File: src/rtl/uart_pio_loader_pkg.sv
// rtl/uart_pio_loader_pkg.sv - shared types and constants for the UART pio loader
package uart_pio_loader_pkg;

    typedef enum logic [1:0] {
        RECV  = 2'd0,
        CHECK = 2'd1,
        ISSUE = 2'd2,
        REPLY = 2'd3
    } state_t;

    localparam int FRAME_LEN = 7;

    localparam int B0_ACTION_MSB = 7;
    localparam int B0_ACTION_LSB = 4;
    localparam int B0_MINDEX_MSB = 3;
    localparam int B0_MINDEX_LSB = 2;

    localparam logic [7:0] DEFAULT_ACK = 8'h06;
    localparam logic [7:0] DEFAULT_NAK = 8'h15;

endpackage

File: src/rtl/loader_timeout.sv
// rtl/loader_timeout.sv - inter-byte idle counter with clear/enable and expire flag
module loader_timeout #(
    parameter int TIMEOUT_CYCLES = 250000
) (
    input  logic clk,
    input  logic reset,
    input  logic clear,
    input  logic enable,
    output logic expire
);

    localparam int W = $clog2(TIMEOUT_CYCLES);
    localparam logic [W-1:0] LAST = W'(TIMEOUT_CYCLES - 1);

    logic [W-1:0] cnt;

    assign expire = enable && (cnt == LAST);

    always_ff @(posedge clk or posedge reset) begin
        if (reset) begin
            cnt <= '0;
        end else if (clear) begin
            cnt <= '0;
        end else if (enable && (cnt != LAST)) begin
            cnt <= cnt + 1'b1;
        end
    end

endmodule

File: src/rtl/uart_pio_loader.sv
// rtl/uart_pio_loader.sv - checksummed UART frame parser issuing pio write pulses with ACK/NAK
module uart_pio_loader
    import uart_pio_loader_pkg::*;
#(
    parameter int         TIMEOUT_CYCLES = 250000,
    parameter logic [7:0] ACK_BYTE       = DEFAULT_ACK,
    parameter logic [7:0] NAK_BYTE       = DEFAULT_NAK
) (
    input  logic        clk,
    input  logic        reset,
    input  logic [7:0]  rx_data,
    input  logic        rx_valid,
    output logic [7:0]  tx_data,
    output logic        tx_valid,
    input  logic        tx_ready,
    output logic [3:0]  action,
    output logic [31:0] din,
    output logic [4:0]  index,
    output logic [1:0]  mindex,
    output logic [7:0]  cmd_count,
    output logic        err_timeout,
    output logic        err_overrun
);

    state_t     state;
    logic [2:0] byte_cnt;
    logic [7:0] frame [FRAME_LEN];
    logic [7:0] csum;
    logic [3:0] frame_action;
    logic       tmr_clear;
    logic       tmr_expire;

    always_comb begin
        csum = '0;
        for (int i = 0; i < FRAME_LEN; i++) begin
            csum = csum ^ frame[i];
        end
    end

    assign frame_action = frame[0][B0_ACTION_MSB:B0_ACTION_LSB];

    // Idle time only counts while a partial frame is pending.
    assign tmr_clear = (state != RECV) || (byte_cnt == 3'd0) || rx_valid;

    loader_timeout #(
        .TIMEOUT_CYCLES(TIMEOUT_CYCLES)
    ) u_timeout (
        .clk    (clk),
        .reset  (reset),
        .clear  (tmr_clear),
        .enable (!tmr_clear),
        .expire (tmr_expire)
    );

    always_ff @(posedge clk or posedge reset) begin
        if (reset) begin
            state       <= RECV;
            byte_cnt    <= '0;
            tx_data     <= '0;
            tx_valid    <= 1'b0;
            action      <= '0;
            din         <= '0;
            index       <= '0;
            mindex      <= '0;
            cmd_count   <= '0;
            err_timeout <= 1'b0;
            err_overrun <= 1'b0;
            for (int i = 0; i < FRAME_LEN; i++) begin
                frame[i] <= '0;
            end
        end else begin
            action <= '0;
            case (state)
                RECV: begin
                    if (rx_valid) begin
                        frame[byte_cnt] <= rx_data;
                        byte_cnt        <= byte_cnt + 3'd1;
                        if (byte_cnt == 3'(FRAME_LEN - 1)) begin
                            state <= CHECK;
                        end
                    end else if (tmr_expire) begin
                        byte_cnt    <= '0;
                        err_timeout <= 1'b1;
                    end
                end
                CHECK: begin
                    if ((csum == 8'h00) && (frame_action != 4'd0)) begin
                        state     <= ISSUE;
                        action    <= frame_action;
                        din       <= {frame[5], frame[4], frame[3], frame[2]};
                        index     <= frame[1][4:0];
                        mindex    <= frame[0][B0_MINDEX_MSB:B0_MINDEX_LSB];
                        cmd_count <= cmd_count + 8'd1;
                    end else begin
                        state    <= REPLY;
                        tx_valid <= 1'b1;
                        tx_data  <= (csum == 8'h00) ? ACK_BYTE : NAK_BYTE;
                    end
                end
                ISSUE: begin
                    state    <= REPLY;
                    tx_valid <= 1'b1;
                    tx_data  <= ACK_BYTE;
                end
                REPLY: begin
                    if (tx_ready) begin
                        tx_valid <= 1'b0;
                        byte_cnt <= '0;
                        state    <= RECV;
                    end
                end
                default: state <= RECV;
            endcase
            // Bytes arriving outside RECV are dropped, never stored.
            if (rx_valid && (state != RECV)) begin
                err_overrun <= 1'b1;
            end
        end
    end

endmodule

File: config.mk
export PLATFORM = ihp-sg13g2
export DESIGN_NAME = uart_pio_loader
export DESIGN_NICKNAME = d
export VERILOG_FILES = /design/src/rtl/uart_pio_loader_pkg.sv /design/src/rtl/loader_timeout.sv /design/src/rtl/uart_pio_loader.sv
export SDC_FILE = /design/constraint.sdc
export NUM_CORES = 1
export LEC_CHECK = 0
export BUFFER_PORTS_ARGS = -buffer_cell sg13g2_buf_2
export CAP_MARGIN = 20
export CORE_ASPECT_RATIO = 1.5
export CORE_MARGIN = 35
export CORE_UTILIZATION = 40
export CTS_BUF_LIST = sg13g2_buf_4
export DETAILED_ROUTE_END_ITERATION = 16
export PLACE_DENSITY = 0.66
export SKIP_LAST_GASP = 1
export SLEW_MARGIN = 20
export SYNTH_ARGS = -nofsm -noshare
export SYNTH_HDL_FRONTEND = slang
export SYNTH_SLANG_ARGS = --single-unit
File: constraint.sdc
create_clock -name clk -period 4.5 [get_ports clk]
set_input_delay 0.45 -clock clk [delete_from_list [all_inputs] [get_ports clk]]
set_output_delay 0.45 -clock clk [all_outputs]
set_load 0.01 [all_outputs]
* Yosys cells after proc, flatten, opt, wreduce, memory -nomap -nowiden *
Index checks and enable logic that the tools add are counted.

cells by class
  add/sub/neg operators = 3
  magnitude comparators = 2
  equal/unequal tests = 11
  multiplexer cells = 22
  bitwise gates (word level) = 8
  reductions and logical operators = 24

operators with widths
  kind                   count
  $bwmux 56              1
  $xor 8x8->8            6
  $mux 18                2
  $demux 8 s3            1
  $add 18x1->18 const B  1
  $eq 18x18->1 const B   1
  $ne 18x18->1 const B   1
  $mux 8                 2
  $pmux 8 s2             1
  $reduce_and 3->1       4
  $mux 3                 3
  $add 8x1->8 const B    1
  $logic_not 8->1        1
  $mux 4                 2
  $ne 2x2->1 const B     4
  $pmux 2 s4             1
  $reduce_bool 2->1      4
  $mux 2                 3
  $pmux 3 s2             1
  $reduce_and 2->1       3
  $logic_and 1x1->1      5
  $mux 5                 1
  $eq 2x2->1 const B     2
  $ge 4x4->1 const B     1
  15 further kinds       18

word-level totals
  bits in registers = 141
  output and inout bits = 62

* Depth between registers and ports, before layout *
Gate-level depths: netlist (run 1).

  depth in word-level cells = 10
  depth in mapped cells = 9

* Cells and area by module *
A second synthesis (run 1) with hierarchy kept.

unflattened totals
  cells, all modules = 493
  area, all modules = 11129.3 um^2

modules (own cells, without submodules)
  module           instances  cells an instance  area an instance (um^2)  sequential area each (um^2)
  uart_pio_loader  1          383                9325.8                   5780.7
  loader_timeout   1          110                1803.5                   881.8

* Worst setup path before layout (run 1) *
OpenSTA, ideal clock, no wires.

  path kind = input-to-reg
  start point = in rx_valid
  end point = reg byte_cnt[0]
  arrival = 1302 ps
  data required time = 4375 ps
  slack = 3073 ps
  cell stages on the path = 8
  buffers on the path = 2
  cell sequence = buf_1 -> inv_1 -> nand3_1 -> buf_1 -> nor4_2 -> nor3_1 -> o21ai_1 -> o21ai_1

on the way
  word-level cells in the longest chain between the ends = 5

ends and longest elaborated chain
  what                               RTL line               source
  from (decl)                        uart_pio_loader.sv:12  input logic rx_valid,
  $logic_or 1x1->1                   uart_pio_loader.sv:43  assign tmr_clear = (state != RECV) || (byte_cnt == 3'd0) || rx_valid;
  $logic_not 1->1                    uart_pio_loader.sv:51  .enable (!tmr_clear),
  $logic_and 1x1->1                  loader_timeout.sv:17   assign expire = enable && (cnt == LAST);
  $ne 3x3->1 (no source line)        n/a
  $reduce_and 3->1 (no source line)  n/a
  to (signal assigned)               uart_pio_loader.sv:77  byte_cnt <= byte_cnt + 3'd1;
  to (decl)                          uart_pio_loader.sv:26  logic [2:0] byte_cnt;

Parallel ways exist; a longest one is shown, timed or not.
A chain may end at the register's enable or synchronous reset.

* Worst setup path in the final report (run 1) *
  start point = reg frame[52] (netlist bit)
  end point = reg din[14]

on the way
  word-level cells in the longest chain between the ends = 9

ends and longest elaborated chain
  what                                   RTL line               source
  from (decl)                            uart_pio_loader.sv:27  logic [7:0] frame [FRAME_LEN];
  from (signal, indexed assignment)      uart_pio_loader.sv:76  frame[byte_cnt] <= rx_data;
  $xor 8x8->8 (6 in a row)               uart_pio_loader.sv:36  csum = csum ^ frame[i];
  $logic_not 8->1                        uart_pio_loader.sv:87  if ((csum == 8'h00) && (frame_action != 4'd0)) begin
  $logic_and 1x1->1 (*)                  uart_pio_loader.sv:87
  $reduce_and 2->1 (no source line) (*)  n/a
  to (signal assigned)                   uart_pio_loader.sv:90  din <= {frame[5], frame[4], frame[3], frame[2]};
  to (decl)                              uart_pio_loader.sv:17  output logic [31:0] din,

Mark *: on every way between the ends. The rest lies on a longest branch, timed or not.

==> flow_metrics.tcl, run 1 <==
set metrics [dict create \
    status "finished with violations" \
    violations "fanout limit" \
    cts_made_buffers 49 \
    wl_metal2_um 10600 \
    synth_seq_cells 136 \
    fill_cells 1496 \
    diodes 0 \
    path_max_fanout 8 \
    grt_pass1_wl_um 29400 \
    metal3_length_um 8490 \
    cp_slowest_stage_delay_ns 0.36 \
    worstPathArrival_ns 2.66 \
    synthFlopType "dfrbpq_1" \
    syn_avg_cell_area_um2 23.4 \
    yosysTopAreaCell "dfrbpq_1" \
    synth_warnings 1 \
    route.detailed.drc 0 \
    r2r_slack_ns 2.09 \
    wl_per_cell_um 32.8 \
    crit_slowest_cell "nor4_2" \
    final.period_utilization_pct 53.5 \
    clockBufferDepth 3 \
    synthesis.area_mm2 0.0109 \
    worstSkewPairLatency_ns 0.38 \
    dr.pass1.iters 4 \
    finalHoldViolCount 0 \
    htreeDepth 5 \
    cap_violations 0 \
    fin_util_pct 46.1 \
    p_per_area_mw_per_mm2 310 \
    drive_gt1_share_pct 20.5 \
    std_cell_rows 52 \
    syn_to_final_growth_pct 11.7 \
    hold_path_class "flop to flop" \
    drv_slew 0 \
    nWellTaps 0 \
    netlist.area_leader.share_pct 61.1 \
    post_synth_num_cell_types 30 \
    routed-wl-metal4_um 144 \
    place_hpwl_um 14700 \
    postCtsHoldBufs 0 \
    min_period_ns 2.41 \
    post_cts_resized 0 \
    fanout_violations 1 \
    fin_tns_setup_ns 0 \
    cts_setup_buffers 0 \
    cp.required_ns 4.76 \
    globalplace.congestion 0.489 \
    highest_layer "Metal5" \
    clkSinkCount 136 \
    grt_antenna_before_repair 0 \
    grt_util_all_layers_pct 4.68 \
    worst_slack_ns 2.09 \
    startpoint_type "flop" \
    die_w_um 205 \
    tightest_slew_ns 0.835 \
    nets 595 \
    grt_pass1_vias 4056 \
    routed_wl_um 19300 \
    grt_overflow 0 \
    leakagePower_nw 959 \
    skew_ns 0.0122 \
    placed_area_mm2 0.0114 \
    synthTopCellsByArea "dfrbpq_1 (61%), mux2_1 (16%), xnor2_1 (6.9%)" \
    fin_hold_ws_ns 0.287 \
    synth_cells 467 \
    start_util_pct 41.3 \
    io_pins 74 \
    yosysMostFrequentCell "dfrbpq_1" \
    clkTransAtPathRegs_ns 0.04 \
    drt-vias-per-instance 6.26 \
    ff_latch_area_mm2 0.00666 \
    ir_worst_vdd_mv 1.97 \
    relSlewSlack_pct 66.7 \
    die_h_um 272 \
    core_mm2 0.0264 \
    fmax_ghz 0.415 \
    grt_max_degree 17 \
    die_area_mm2 0.0558 \
    ant_nets 0 \
    dr_total_vias 3688 \
    end_kind "flop" \
    yosysSeqAreaShare_pct 61.1 \
    rsz0062_at_grt "no" \
    drt_iter0_drc 131 \
    crit_path_cell_trace "xnor2_1 -> xnor2_1 -> xnor2_1 -> nand4_1 -> nor4_2 -> nand2_1 -> buf_1 -> buf_1 -> buf_1 -> mux2_1" \
    post-route-cell-area_mm2 0.0122 \
    multiInputGateArea_mm2 0.00383 \
    ys_top_cells_by_count "dfrbpq_1 (136), mux2_1 (95), xnor2_1 (52)" \
    tritoncts "done" \
    crit_type "flop to flop" \
    pre_cts_ws_ns 2.05 \
    cts_root_buf "buf_4" \
    numPortBuffers 69 \
    finalSetupViolCount 0 \
]
## cells by family after synthesis
| logic type | count (synthesis) | share of synthesized area (%) |
|---|---|---|
| other cells | 1 | 0.0665 |
| simple gates | 95 | 8.16 |
| xor+xnor | 69 | 9.18 |
| flops | 136 | 61.1 |
| mux | 95 | 15.8 |
| buf+inv | 49 | 3.79 |
| compound gates | 22 | 1.94 |
## registers in the layout, indices dropped and copies added (netlist names)
register / cells
cmd_count: 8
byte_cnt: 3
frame: 56
err_overrun: 1
err_timeout: 1
tx_data: 3
u_timeout.cnt: 18
tx_valid: 1
index: 5
action: 4
state: 2
mindex: 2
din: 32
## cell type report
type	count	share of cell area [%]
timing repair buffer	100	6.98
inverter	11	0.491
clock inverter	8	0.357
tie	4	0.238
sequential	136	54.7
multi-input combinational	281	31.4
clock buffer	49	5.84
## where the power goes
| part | total [mW] | switching (mW) | internal, mW |
|---|---|---|---|
| Sequential | 2.28 | 0.179 | 2.10 |
| Clock | 0.710 | 0.307 | 0.402 |
| Combinational | 0.782 | 0.354 | 0.427 |
| Total | 3.77 | 0.841 | 2.93 |
## critical path, delay by kind of cell, from the launching register on
kind / cells / cell delay, ns
buf+inv: 3 / 0.62
simple gates: 3 / 0.88
xor+xnor: 3 / 0.37
flops: 1 / 0.23
mux: 1 / 0.18
## stage by stage
stage                     power [mW]  cells
after floorplan                 2.85    470
after global placement          3.08    532
after detailed placement        3.10    532
after CTS                       3.81    589
after global routing            3.96    589
final                           3.77    589
## cells in the final DEF, fill, tap and decap left out
cell      netlist  layout
dfrbpq_1      136     136
mux2_1         95      95
buf_2           3      69
xnor2_1        52      52
buf_4           1      49
buf_1          30      31
nor2_1         25      25
inv_1          11      19
xor2_1         17      17
nand2_1        13      13
nand3_1        13      13
o21ai_1        11      11
nor3_1          9       9
nand4_1         8       8
a21oi_1         6       6
and3_1          6       6
nor2b_1         4       4
nor4_1          4       4
tielo           1       4
and4_1          3       3
a22oi_1         3       3
or3_1           2       2
nor4_2          2       2
a21o_1          2       2
or2_1           2       2
nand2b_1        1       1
nor2_2          1       1
nand3b_1        1       1
and2_1          1       1
## worst paths after layout
| kind | startpoint | depth (start not counted) | to |
|---|---|---|---|
| max | frame[52] | 10 | din[14] |
| max reg2reg | frame[52] | 10 | din[14] |
| max in group asynchronous | reset | 7 | cmd_count[7] |
| min reg2reg | cmd_count[7] | 1 | cmd_count[7] |
| min | cmd_count[7] | 1 | cmd_count[7] |
| min in group asynchronous | reset | 2 | frame[8] |
## layer usage
metal | up-vias | global-route usage (%)
Metal3 | 35 | 7.47
Metal5 | - | 0
Metal1 | 1931 | -
Metal2 | 1718 | 11.7
Metal4 | 4 | 0
(Power assumes the default switching activity.)
==> inputs of run 2 (changes only) <==
--- a/config.mk
+++ b/config.mk
@@ -5,6 +5,7 @@
 export SDC_FILE = /design/constraint.sdc
 export NUM_CORES = 1
 export LEC_CHECK = 0
+export ABC_AREA = 1
 export BUFFER_PORTS_ARGS = -buffer_cell sg13g2_buf_2
 export CAP_MARGIN = 20
 export CORE_ASPECT_RATIO = 1.5
@@ -12,7 +13,7 @@
 export CORE_UTILIZATION = 40
 export CTS_BUF_LIST = sg13g2_buf_4
 export DETAILED_ROUTE_END_ITERATION = 16
-export PLACE_DENSITY = 0.66
+export PLACE_DENSITY = 0.68
 export SKIP_LAST_GASP = 1
 export SLEW_MARGIN = 20
 export SYNTH_ARGS = -nofsm -noshare
==> constraint.sdc (replaced) <==
create_clock -name clk -period 2.15 [get_ports clk]
set_input_delay 0.215 -clock clk [delete_from_list [all_inputs] [get_ports clk]]
set_output_delay 0.215 -clock clk [all_outputs]
set_load 0.01 [all_outputs]
==> run 2 against run 1 <==
The flow still finishes with violations (fanout limit). Register-to-register slack worse by 1.8 ns. Critical path depth increased by 1. Count of clock-buffer cells in the layout is the same. Largest cell class unchanged. Largest power group unchanged.
==> flow_metrics.tcl, run 2 <==
set metrics [dict create \
    status "finished with violations" \
    violations "fanout limit" \
    tritoncts "done" \
    std_cell_rows 53 \
    path_max_fanout 8 \
    end_kind "flop" \
    die_area_mm2 0.0574 \
    syn_to_final_growth_pct 13.4 \
    cts_root_buf "buf_4" \
    die_w_um 208 \
    yosysTopAreaCell "dfrbpq_1" \
    relSlewSlack_pct 80.2 \
    grt_overflow 0 \
    cpMostUsedCell "nand2_1" \
    reg_top3 "frame x56, din x32, u_timeout.cnt x18" \
    cp_slowest_stage_delay_ns 0.37 \
    die_h_um 276 \
    startpoint_type "flop" \
    nets 833 \
    synthTopCellsByArea "dfrbpq_1 (59%), nand2_1 (8.9%), o21ai_1 (8.7%)" \
    min_period_ns 1.88 \
    ant_nets 0 \
    crit_slowest_cell "nand3_1" \
    finalSetupViolCount 0 \
    netlist.area_leader.share_pct 58.7 \
    crit_start "frame[38]" \
    final_cell_mix "nand2_1 (140), dfrbpq_1 (136), o21ai_1 (109)" \
    numPortBuffers 69 \
    drt_iter0_drc 210 \
    synthesis.area_mm2 0.0114 \
    leakagePower_nw 962 \
    fanout_violations 1 \
    grt.metal2_usage_pct 12.8 \
    worstSkewPairLatency_ns 0.38 \
    io_pins 74 \
    postCtsHoldBufs 0 \
    rsz0062_at_grt "no" \
    fill_cells 1657 \
    post_synth_num_cell_types 27 \
    drt-vias-per-instance 5.70 \
    synth_cells 672 \
    hold_path_class "primary input to flop" \
    grt_max_degree 17 \
    grt_util_all_layers_pct 4.83 \
    crit_path_cell_trace "xnor2_1 -> xnor2_1 -> nand2_1 -> nand2_1 -> nor2_1 -> nand2_1 -> nor2_2 -> nand3_1 -> buf_1 -> buf_1 -> o21ai_1" \
    synthFlopType "dfrbpq_1" \
    htreeDepth 5 \
    core_mm2 0.0275 \
    reg2reg_depth 11 \
    grt_busiest_layer "Metal2" \
    drv_slew 0 \
    synth_warnings 1 \
    cp.required_ns 2.39 \
    skew_ns 0.0105 \
    globalplace.congestion 0.500 \
    ff_latch_area_mm2 0.00666 \
    clockBufferDepth 3 \
    fmax_ghz 0.532 \
    use_metal3_pct 7.08 \
    fin_tns_setup_ns 0 \
    final.period_utilization_pct 87.4 \
    place_hpwl_um 16300 \
    post_cts_resized 0 \
    yosysMostFrequentCell "nand2_1" \
    cap_violations 0 \
    synth_seq_cells 136 \
    ir_worst_vdd_mv 8.35 \
    drive_gt1_share_pct 17.0 \
    syn_avg_cell_area_um2 16.9 \
    path_delay_family "simple AND/OR/NAND/NOR gates" \
    fin_util_pct 46.8 \
    route.detailed.drc 0 \
    dr_total_vias 4710 \
    diodes 0 \
    r2r_slack_ns 0.27 \
    layout_commonest_cell "nand2_1" \
    clkSinkCount 136 \
    metal4_usage_pct 0.0376 \
    r2r-start "frame[38]" \
    yosysSeqAreaShare_pct 58.7 \
    largest_register_ffs 56 \
    cts_setup_buffers 0 \
    r2r-end "din[21]" \
    path_depth 11 \
    p_per_area_mw_per_mm2 615 \
    cp-endpoint "din[21]" \
    start_util_pct 41.3 \
    worstPathArrival_ns 2.12 \
    grt_pass1_vias 4648 \
    tightest_slew_ns 0.496 \
    grt_antenna_before_repair 0 \
    finalHoldViolCount 0 \
    cp_num_buf_inv 2 \
    grt_pass1_wl_um 31500 \
    largest-register "frame" \
    multiInputGateArea_mm2 0.00390 \
    cts_made_buffers 49 \
    clkTransAtPathRegs_ns 0.04 \
    crit_type "flop to flop" \
    nWellTaps 0 \
    routed_wl_um 20800 \
    ys_top_cells_by_count "nand2_1 (140), dfrbpq_1 (136), o21ai_1 (109)" \
    wl_per_cell_um 25.2 \
    dr.pass1.iters 5 \
]
## run 2: cell count changes after synthesis, moves of 9 or more
cell / before / now
nand2_1: 13 / 140
o21ai_1: 11 / 109
mux2_1: 95 / 0
inv_1: 11 / 82
buf_1: 30 / 13
buf_2: 3 / 12
## run 2: through the flow
step | cell area [um2] | total power, mW | worst slack [ns] | hold slack, ns | std cells
floorplan | 11400 | 5.89 | 0.540 | 0.268 | 675
global placement | 12100 | 6.49 | 0.323 | 0.275 | 770
detailed placement | 12100 | 6.51 | 0.268 | 0.275 | 770
CTS | 12900 | 7.99 | 0.247 | 0.0305 | 827
global route | 12900 | 8.36 | 0.104 | 0.0113 | 827
finish | 12900 | 7.91 | 0.270 | 0.0486 | 827
## run 2: report_power, final
group,internal [mW],switching (mW)
Combinational,0.782,0.983
Sequential,4.34,0.332
Clock,0.840,0.630
## run 2: cell type report
| type | count | area share, % |
|---|---|---|
| Inverter | 87 | 3.76 |
| Timing Repair Buffer | 126 | 8.09 |
| Multi-Input combinational cell | 417 | 30.3 |
| Clock inverter | 8 | 0.338 |
| Tie cell | 4 | 0.225 |
| Clock buffer | 49 | 5.52 |
| Sequential cell | 136 | 51.7 |
## run 2: cell families (layout without fill, tap and decap cells)
kind of cell | Yosys count | count (layout) | share of synthesized area, %
XOR/XNOR | 63 | 63 | 8.05
AND/OR/NAND/NOR | 232 | 232 | 16.5
AO/OA/AOI/OAI | 122 | 122 | 9.84
buffers and inverters | 118 | 270 | 6.89
other | 1 | 4 | 0.0639
flip-flops | 136 | 136 | 58.7
## run 2: how the worst min path moves through the flow
stage / startpoint / slack (ns) / to / cells after the start
after floorplan: frame[12] / 0.27 / frame[12] / 2
after global placement: err_timeout / 0.28 / err_timeout / 1
after detailed placement: tx_data[2] / 0.28 / tx_data[2] / 1
after CTS: rx_valid / 0.03 / err_overrun / 2
after global routing: rx_valid / 0.01 / err_overrun / 2
final: rx_valid / 0.05 / err_overrun / 2
## run 2: worst reg2reg max path, stage delays in order, from the launching register on
cell and delay (ns):
dfrbpq_1 0.22, xnor2_1 0.22, xnor2_1 0.12, nand2_1 0.05, nand2_1 0.06, nor2_1 0.06
nand2_1 0.07, nor2_2 0.09, nand3_1 0.37, buf_1 0.22, buf_1 0.16, o21ai_1 0.10
## run 2: layer usage
| metal | up-vias | routed length [um] |
|---|---|---|
| Metal1 | 2546 | - |
| Metal2 | 2087 | 11500 |
| Metal3 | 77 | 8640 |
| Metal4 | 0 | 635 |
| Metal5 | - | 0 |
